$ cat src/rtl/seq_pkg.sv
// Shared types for the fetch sequencer: instruction classes, FSM states and
// the decoded-instruction bundle handed from seq_decode to the control FSM.
package seq_pkg;

  typedef enum logic [1:0] {
    OP_ALU = 2'b00,
    OP_JMP = 2'b01,
    OP_BZ  = 2'b10,
    OP_SYS = 2'b11
  } opcls_e;

  localparam logic [5:0] SYS_HALT = 6'h3F;

  typedef enum logic [1:0] {
    S_IDLE,
    S_RUN,
    S_STALL,
    S_HALT
  } state_e;

  typedef struct packed {
    opcls_e     cls;
    logic [5:0] target;
    logic [1:0] alu_op;
    logic [3:0] alu_operand;
  } dec_t;

endpackage

$ cat src/rtl/fetch_sequencer_if.sv
// Instruction-memory and ALU-datapath signals seen by the fetch sequencer.
// master = sequencer side, slave = memory/datapath side.
interface fetch_sequencer_if #(
  parameter int ADDR_W = 6
);
  logic [7:0]        instruction;
  logic              branch;
  logic [ADDR_W-1:0] branchaddress;
  logic              alu_valid;
  logic [1:0]        alu_op;
  logic [3:0]        alu_operand;
  logic              alu_ready;
  logic              zero_flag;

  modport master (
    input  instruction, alu_ready, zero_flag,
    output branch, branchaddress, alu_valid, alu_op, alu_operand
  );

  modport slave (
    output instruction, alu_ready, zero_flag,
    input  branch, branchaddress, alu_valid, alu_op, alu_operand
  );
endinterface

$ cat src/rtl/seq_decode.sv
// Pure field split of an instruction word; no state, no policy.
module seq_decode
  import seq_pkg::*;
(
  input  logic [7:0] instruction,
  output dec_t       dec
);
  assign dec.cls         = opcls_e'(instruction[7:6]);
  assign dec.target      = instruction[5:0];
  assign dec.alu_op      = instruction[5:4];
  assign dec.alu_operand = instruction[3:0];
endmodule

$ cat src/rtl/fetch_sequencer.sv
// Control FSM for the 8-bit core: steers the instruction memory PC, issues ALU
// ops over valid/ready, and keeps a PC mirror plus a saturating retire count.
module fetch_sequencer
  import seq_pkg::*;
#(
  parameter int ADDR_W = 6,
  parameter int CNT_W  = 16
) (
  input  logic                clk,
  input  logic                rst,
  fetch_sequencer_if.master   bus,
  input  logic                run,
  output logic                halted,
  output logic [ADDR_W-1:0]   pc,
  output logic [CNT_W-1:0]    retired
);

  state_e            state, nxt;
  dec_t              dec;
  logic              hazard;
  logic              br, vld, retire, xfer;
  logic [ADDR_W-1:0] baddr, tgt;

  seq_decode u_dec (
    .instruction (bus.instruction),
    .dec         (dec)
  );

  assign tgt = ADDR_W'(dec.target);

  // Holding the PC is done by re-branching to the current address.
  always_comb begin
    nxt    = state;
    br     = 1'b0;
    baddr  = pc;
    vld    = 1'b0;
    retire = 1'b0;
    case (state)
      S_IDLE: begin
        br = 1'b1;
        if (run) nxt = S_RUN;
      end
      S_RUN, S_STALL: begin
        nxt = S_RUN;
        case (dec.cls)
          OP_ALU: begin
            vld = 1'b1;
            if (bus.alu_ready) retire = 1'b1;
            else begin
              br  = 1'b1;
              nxt = S_STALL;
            end
          end
          OP_JMP: begin
            br     = 1'b1;
            baddr  = tgt;
            retire = 1'b1;
          end
          OP_BZ: begin
            // zero_flag is stale the cycle right after a transfer: wait one.
            if (hazard) begin
              br  = 1'b1;
              nxt = S_STALL;
            end else begin
              retire = 1'b1;
              if (bus.zero_flag) begin
                br    = 1'b1;
                baddr = tgt;
              end
            end
          end
          OP_SYS: begin
            retire = 1'b1;
            if (dec.target == SYS_HALT) begin
              br  = 1'b1;
              nxt = S_HALT;
            end
          end
          default: ;
        endcase
      end
      S_HALT: begin
        if (run) nxt = S_RUN;
        else     br  = 1'b1;
      end
      default: nxt = S_IDLE;
    endcase
  end

  assign xfer = vld & bus.alu_ready;

  // Outputs forced quiet while reset is held; internal next-state is unaffected.
  assign bus.branch        = br & rst;
  assign bus.branchaddress = rst ? baddr : '0;
  assign bus.alu_valid     = vld & rst;
  assign bus.alu_op        = dec.alu_op;
  assign bus.alu_operand   = dec.alu_operand;
  assign halted            = (state == S_HALT);

  always_ff @(posedge clk or negedge rst) begin
    if (!rst) begin
      state   <= S_IDLE;
      pc      <= '0;
      hazard  <= 1'b0;
      retired <= '0;
    end else begin
      state  <= nxt;
      pc     <= br ? baddr : pc + 1'b1;
      hazard <= xfer;
      if (retire && retired != '1) retired <= retired + 1'b1;
    end
  end

endmodule

$ cat src/flat_wrapper.sv
// flat-port wrapper written by rule: the top's interface ports become plain ports
module fetch_sequencer_flat import seq_pkg::*;
#(
  parameter int ADDR_W = 6,
  parameter int CNT_W  = 16
)
  (clk, rst, run, halted, pc, retired, bus_instruction, bus_alu_ready, bus_zero_flag, bus_branch, bus_branchaddress, bus_alu_valid, bus_alu_op, bus_alu_operand);
  fetch_sequencer_if #(.ADDR_W(ADDR_W)) bus_i ();
  input  logic clk;
  input  logic rst;
  input  logic run;
  output logic halted;
  output logic [ADDR_W-1:0] pc;
  output logic [CNT_W-1:0] retired;
  input wire logic [$bits(bus_i.instruction)-1:0] bus_instruction;
  input wire logic [$bits(bus_i.alu_ready)-1:0] bus_alu_ready;
  input wire logic [$bits(bus_i.zero_flag)-1:0] bus_zero_flag;
  output wire logic [$bits(bus_i.branch)-1:0] bus_branch;
  output wire logic [$bits(bus_i.branchaddress)-1:0] bus_branchaddress;
  output wire logic [$bits(bus_i.alu_valid)-1:0] bus_alu_valid;
  output wire logic [$bits(bus_i.alu_op)-1:0] bus_alu_op;
  output wire logic [$bits(bus_i.alu_operand)-1:0] bus_alu_operand;
  assign bus_i.instruction = bus_instruction;
  assign bus_i.alu_ready = bus_alu_ready;
  assign bus_i.zero_flag = bus_zero_flag;
  assign bus_branch = bus_i.branch;
  assign bus_branchaddress = bus_i.branchaddress;
  assign bus_alu_valid = bus_i.alu_valid;
  assign bus_alu_op = bus_i.alu_op;
  assign bus_alu_operand = bus_i.alu_operand;
  fetch_sequencer #(.ADDR_W(ADDR_W), .CNT_W(CNT_W)) u_core (.clk(clk), .rst(rst), .bus(bus_i), .run(run), .halted(halted), .pc(pc), .retired(retired));
endmodule
$ cat config.mk
export PLATFORM = asap7
export DESIGN_NAME = fetch_sequencer_flat
export DESIGN_NICKNAME = d
export VERILOG_FILES = /design/src/rtl/seq_pkg.sv /design/src/rtl/fetch_sequencer_if.sv /design/src/rtl/seq_decode.sv /design/src/rtl/fetch_sequencer.sv /design/src/flat_wrapper.sv
export SDC_FILE = /design/constraint.sdc
export NUM_CORES = 1
export LEC_CHECK = 0
export BUFFER_PORTS_ARGS = -buffer_cell BUFx2_ASAP7_75t_R
export CORE_MARGIN = 1.2
export CORE_UTILIZATION = 35
export CORNER = BC
export CTS_CLUSTER_SIZE = 12
export DETAILED_ROUTE_END_ITERATION = 8
export GPL_ROUTABILITY_DRIVEN = 0
export PLACE_DENSITY_LB_ADDON = 0.3
export RECOVER_POWER = 50
export SYNTH_ARGS = -nofsm -noshare
export SYNTH_HDL_FRONTEND = slang
export SYNTH_SLANG_ARGS = --single-unit
$ cat constraint.sdc
# times in ps, capacitances in fF
create_clock -name clk -period 200 [get_ports clk]
set_input_delay 40 -clock clk [delete_from_list [all_inputs] [get_ports clk]]
set_output_delay 40 -clock clk [all_outputs]
set_load 5 [all_outputs]
==> key figures, run 1 <==
Die
  • Die X: between 10 and 15 um
  • I/O pins: 50
  • Die area: about 110 um^2
  • Die Y: 10.7 um
  • Starting Density: 0.363
  • Core area: 66.5 um^2
  • Rows: 30

Synthesis
  • Synth area leaders: DFFASRHQNx1 (39%), NAND2x1 (5.4%), XNOR2x2 (5.3%)
  • Mapped Cells: 181
  • Leading area contributor after synthesis: DFFASRHQNx1
  • Cell area after synthesis: 24.1 um^2
  • Mean post-synth cell area: approximately 0.13 um^2
  • Top-area cell type share of the netlist area: 0.393
  • Seq/Total Area, Yosys: 0.393
  • Synthesized flop and latch total: 25
  • Cell variety after synth: 30
  • YS warnings: 1

Drt
  • Via-to-Cell Ratio: 5.61
  • Vias: around 2,000
  • DR WL/cell: about 1.5 um
  • Iter 0 DRT Violations: 39
  • DRC: 0
  • Final WL: 520 um
  • Remaining antenna violation count: 0
  • Drt pass-1 iters: 4

Worst setup path
  • Cell mode on critical path: BUFx6f
  • Worst path required time: 160 ps
  • Flop2flop setup slack: 0.9 ps
  • Crit Path Category: reg2out
  • Worst reg2reg startpoint: u_core.state[0]
  • Crit path cell chain: XOR2x2 -> OAI21x1 -> BUFx6f -> OR2x2 -> AND3x4 -> BUFx6f
  • R2R cell count: 7
  • Crit end category: primary output
  • Crit-path max cell delay: 49 ps
  • Worst-path maximum fanout: 8
  • Critical register-to-register path endpoint: u_core.pc[1]
  • Worst setup SP type: flop
  • Critical path's slowest cell: DFFASRHQNx1
  • Critical path arrival: 202 ps

STA
  • Period utilization: 1.21
  • Worst slew margin: 0.866
  • RSZ-0062 raised after global routing: yes
  • Clock skew: ~3.4 ps
  • Slew Viols, Final: 0
  • Fin crit period: 242 ps
  • Fin. Hold Viols: 0
  • Setup-failing EPs final: 8
  • Final WS setup: -42.1 ps
  • Setup TNS: -284 ps
  • Worst Tran Pin Value: ~43 ps
  • Hold Slack: 17.2 ps
  • F_max: 4.13 GHz

Global route
  • Vias in the first global route: 1,964
  • Largest net degree at the start of global routing: 14
  • Global Route Usage Sum: 0.0576
  • First-pass GRT wire length: 853 um
  • Grt ovf: 0

Clock tree
  • H-tree Lvls: 1
  • CTS sink count: 25
  • CTS Root Cell: BUFx2
  • Num CTS Buffers: 3
  • Clk slew on worst S/H paths: 32 ps
  • TritonCTS clock tree: built
  • Clock buffer depth: 2
  • Skew-Pair Late Insertion Delay: 37 ps

Final layout
  • Finished Layout Cells: 351
  • Antenna diodes: 0
  • Most common cell after layout, fill and taps aside: BUFx2
  • Final core utilization: 0.518
  • Final Instance Area: 34.4 um^2
  • Synth-to-Final Area Change: 42.8%
  • Layout cell share with drive strength beyond 1: 0.502
  • Commonest cells after routing, fill and taps aside: BUFx2 (49), BUFx3 (40), INVx1 (27)
  • Nets@finish: 305
  • Final-layout fill cell count: 404

Placed design
  • Post-DP Area: about 33 um^2
  • DP Worst Slack: -14.5 ps
  • Placed insts: 343
  • Hpwl dp: 424 um
  • Port Buf Inserts: slightly below 50

Power and ir drop
  • Clock power share: 0.072
  • Leak Pwr: around 20 nW
  • Pwr Density: around 34,000 nW/um^2
  • Power, Total: 1.18 mW
  • Worst VDD drop: roughly 0.0055 V
  • Cell-internal power: 0.685 mW
  • Switching Power: 0.499 mW
  • Seq pwr share: 0.286
  • Sw Share: 0.421
  • Combinational Power Share: 0.642

Outcome
  • Failing checks: negative setup slack
  • Outcome: finished with violations

Hold path
  • Worst Hold Class: in2reg
  • Worst Hold Path EP: u_core.hazard
  • Hold Startpoint: bus_alu_ready
  • Hold path cells: 2

Flow run
  • MaxCap Viol Count: 0
[layer usage]
| layer | GRT usage | up-vias | wire [um] |
|---|---|---|---|
| M1 | - | 795 | - |
| M2 | 0.119 | 1070 | 202 |
| M3 | 0.115 | 84 | 234 |
| M4 | 0.0265 | 21 | 56 |
| M5 | 0.0205 | 0 | 26 |
| M6 | 0 | 0 | 0 |
| M7 | 0 | - | 0 |
[cells by family (layout without fill, tap and decap cells)]
family	Yosys count	in the layout	synth area share
other cells	1	25	0.00181
simple gates	79	79	0.306
buf+inv	37	123	0.0810
flops	25	25	0.393
compound gates	26	26	0.129
xor+xnor	13	13	0.0889
[cells in the mapped netlist, drive strengths merged]
master	count
AND2	10
AND3	10
AND4	5
AO21	3
AO211	1
AO22	4
AOI21	1
AOI211	1
AOI22	1
BUF	9
DFFASRHQN	25
INV	28
NAND2	15
NOR2	4
OA21	6
OA211	5
OAI21	4
OR2	10
OR3	12
OR4	6
OR5	7
TIEHI	1
XNOR2	12
XOR2	1
[final cells by class]
| class | count | area, um^2 | share of cell area |
|---|---|---|---|
| Multi-Input combinational cell | 118 | 12.9 | 0.375 |
| Sequential cell | 25 | 9.48 | 0.275 |
| Timing Repair Buffer | 91 | 7.65 | 0.222 |
| Tap cell | 60 | 1.75 | 0.0508 |
| Inverter | 28 | 1.27 | 0.0368 |
| Tie cell | 25 | 1.09 | 0.0318 |
| Clock buffer | 4 | 0.292 | 0.00847 |
[flip-flops by register name, summed over array words and instances (netlist names)]
signal	cells
u_core.retired	16
u_core.pc	6
u_core.state	2
u_core.hazard	1
[power by group through the flow]
stage	registers, mW	logic [mW]	clock network (mW)
2_1_floorplan	0.365	0.493	0
3_3_place_gp	0.346	0.729	0
3_5_place_dp	0.346	0.733	0
4_1_cts	0.340	0.765	0.0864
5_1_grt	0.344	0.793	0.0919
6_report	0.339	0.760	0.0849
[how the worst max path moves through the flow]
stage                                   from              endpoint  slack (ps)  cells after the start
after CTS                    u_core.state[1]  bus_branchaddress[3]         -43                      6
after global placement    bus_instruction[7]  bus_branchaddress[3]         -13                      7
after global routing         u_core.state[0]  bus_branchaddress[3]         -50                      6
after floorplan              u_core.state[0]  bus_branchaddress[1]         -11                      5
final                        u_core.state[0]  bus_branchaddress[3]         -42                      6
after detailed placement  bus_instruction[7]  bus_branchaddress[3]         -15                      7
[worst max-delay path: cells and delay by family, from the launching register on]
| kind | cells | cell delay (ps) |
|---|---|---|
| AND/OR/NAND/NOR | 2 | 39 |
| flip-flops | 1 | 49 |
| XOR/XNOR | 1 | 31 |
| buffers and inverters | 2 | 31 |
| AO/OA/AOI/OAI | 1 | 13 |
[timing repair]
action,in CTS,in global routing
pin swaps,2,9
setup buffers,3,0
hold buffers,1,0
gates resized for setup,18,1
endpoints found under the setup margin,9,14
endpoints found under the hold margin,4,0
No activity file was read; power rests on OpenSTA's default activity.
==> run 2: changes to the inputs <==
--- a/config.mk
+++ b/config.mk
@@ -9,6 +9,7 @@
 export CORE_MARGIN = 1.2
 export CORE_UTILIZATION = 35
 export CORNER = BC
+export CTS_BUF_LIST = BUFx16f_ASAP7_75t_R
 export CTS_CLUSTER_SIZE = 12
 export DETAILED_ROUTE_END_ITERATION = 8
 export GPL_ROUTABILITY_DRIVEN = 0
==> run 2 against run 1 <==
  * The flow still finishes with violations (negative setup slack)
  * Clock-buffer cell count fell by 1
  * First-iteration DRC count shrank 23%
  * Power grew 9.9%
  * Core utilization rose by 0.77 points
  * Final area grew 1.5%
  * Critical endpoint unchanged
==> key figures, run 2 (synthesis results as in run 1) <==
Outcome
  • Outcome: finished with violations (unchanged)
  • Failing checks: negative setup slack (unchanged)

Flow run
  • MaxCap Viol Count: 0 (unchanged)

Placed design
  • Hpwl dp: 424 um (unchanged)
  • Port Buf Inserts: 49 (unchanged)

Die
  • Rows: 30 (unchanged)
  • Core area: 66.5 um^2 (unchanged)
  • Die X: 10.7 um (unchanged)
  • I/O pins: 50 (unchanged)
  • Die area: 114 um^2 (unchanged)
  • Die Y: 10.7 um (unchanged)
  • Starting Density: 0.363 (unchanged)

Final layout
  • Nets@finish: 303 (was 305)
  • Most common cell after layout, fill and taps aside: BUFx2 (unchanged)
  • Largest reg by FF count: u_core.retired (unchanged)
  • Final core utilization: 0.526 (was 0.518)
  • Top Registers: u_core.retired (16), u_core.pc (6), u_core.state (2) (unchanged)
  • Antenna diodes: 0 (unchanged)
  • Layout cell share with drive strength beyond 1: 0.495 (was 0.502)
  • Commonest cells after routing, fill and taps aside: BUFx2 (45), BUFx3 (38), INVx1 (28) (was BUFx2 (49), BUFx3 (40), INVx1 (27))
  • Synth-to-Final Area Change: 44.9% (was 42.8%)
  • Largest register FFs: 16 (unchanged)

Power and ir drop
  • Seq pwr share: 0.263 (was 0.286)
  • Cell-internal power: 0.792 mW (was 0.685 mW)
  • Worst VDD drop: 0.00740 V (was 0.00547 V)
  • Pwr Density: 37,200 nW/um^2 (was 34,400 nW/um^2)
  • Switching Power: 0.509 mW (was 0.499 mW)
  • Clock power share: 0.160 (was 0.072)
  • Sw Share: 0.391 (was 0.421)
  • Combinational Power Share: 0.577 (was 0.642)
  • Leak Pwr: 20.9 nW (was 20.2 nW)

Drt
  • Iter 0 DRT Violations: 30 (was 39)
  • Remaining antenna violation count: 0 (unchanged)
  • DR WL/cell: 1.48 um (about the same)
  • DRC: 0 (unchanged)
  • Final WL: 517 um (was 520 um)
  • Vias: 2,014 (was 1,970)
  • Via-to-Cell Ratio: 5.77 (was 5.61)
  • Drt pass-1 iters: 2 (was 4)

Clock tree
  • CTS Root Cell: BUFx16f (was BUFx2)
  • Num CTS Buffers: 3 (unchanged)
  • TritonCTS clock tree: built (unchanged)
  • H-tree Lvls: 1 (unchanged)
  • Clock buffer depth: 2 (unchanged)
  • Clk slew on worst S/H paths: 9 ps (was 32 ps)
  • CTS sink count: 25 (unchanged)
  • Hold Buf Count CTS: 0 (was 1)
  • Skew-Pair Late Insertion Delay: 29 ps (was 37 ps)

STA
  • Period utilization: 1.15 (was 1.21)
  • Clock skew: 1.87 ps (was 3.41 ps)
  • Worst slew margin: 0.867 (was 0.866)
  • F_max: 4.36 GHz (was 4.13 GHz)
  • Hold Slack: 12.5 ps (was 17.2 ps)
  • RSZ-0062 raised after global routing: yes (unchanged)
  • Final WS setup: -29.3 ps (was -42.1 ps)
  • Worst Tran Pin Value: 42.4 ps (was 42.8 ps)
  • Fin. Hold Viols: 0 (unchanged)
  • Slew Viols, Final: 0 (unchanged)
  • Fin crit period: 229 ps (was 242 ps)
  • Setup-failing EPs final: 8 (unchanged)
  • Setup TNS: -182 ps (was -284 ps)

Worst setup path
  • Worst path required time: 160 ps (about the same)
  • Critical path arrival: 189 ps (was 202 ps)
  • Worst-path maximum fanout: 8 (unchanged)
  • Crit Path Category: reg2out (unchanged)
  • Worst setup SP type: flop (unchanged)
  • Crit end category: primary output (unchanged)

Global route
  • Largest net degree at the start of global routing: 15 (was 14)
  • First-pass GRT wire length: 844 um (was 853 um)
  • Vias in the first global route: 1,953 (was 1,964)
  • Grt ovf: 0 (unchanged)
  • Global Route Usage Sum: 0.0574 (was 0.0576)

Hold path
  • Worst Hold Class: in2async (was in2reg)
[run 2: final cells by class]
cell class                 instances  area, um^2
clock buffer                       3       0.962
tap                               60        1.75
clock inverter                     1      0.0437
tie                               25        1.09
multi-input combinational        118        12.9
inverter                          28        1.27
fill                             401        31.5
timing repair buffer              89        7.45
sequential                        25        9.48
[run 2: power groups by stage]
| stage | clock [mW] | combinational [mW] | sequential (mW) |
|---|---|---|---|
| 6_report | 0.208 | 0.750 | 0.343 |
| 5_1_grt | 0.216 | 0.783 | 0.348 |
| 4_1_cts | 0.209 | 0.756 | 0.344 |
| 3_5_place_dp | 0 | 0.733 | 0.346 |
| 3_3_place_gp | 0 | 0.729 | 0.346 |
| 2_1_floorplan | 0 | 0.493 | 0.365 |
[run 2: worst paths after layout]
path                                    startpoint              endpoint  slack, ps  cells after the start
worst max-delay path               u_core.state[0]  bus_branchaddress[3]        -29                      6
worst min-delay path                           rst          u_core.pc[3]         13                      1
worst max register to register     u_core.state[0]          u_core.pc[1]          2                      7
worst min register to register  u_core.retired[15]    u_core.retired[15]         42                      1
max in group asynchronous                      rst     u_core.retired[8]        144                      2
min in group clk                     bus_alu_ready         u_core.hazard         28                      2
[run 2: timing repair]
item                                    CTS  global route
pin swaps                                 2             5
endpoints found under the setup margin    8            12
resized for setup                        17             0
setup buffers                             2             0
[run 2: worst max-delay path, stage by stage, from the launching register on]
cell and delay [ps]:
DFFASRHQNx1 44, XOR2x2 31, OAI21x1 13, BUFx6f 18
OR2x2 19, AND3x4 20, BUFx6f 13
[run 2: routing by layer]
metal	global-route usage	vias to the layer above	routed length, um
M1	-	791	-
M2	0.116	1095	196
M3	0.114	104	235
M4	0.0269	24	57
M5	0.0231	0	27
M6	0	0	0
M7	0	-	0
[run 2: through the flow]
step | area [um^2] | cells | power, mW | setup slack [ps]
after floorplan | 25.5 | 205 | 0.859 | -11.3
after CTS | 35.0 | 349 | 1.31 | -29.8
final | 34.9 | 349 | 1.30 | -29.3
after global routing | 34.9 | 349 | 1.35 | -35.1
after detailed placement | 33.4 | 343 | 1.08 | -14.5
after global placement | 33.4 | 343 | 1.08 | -12.6
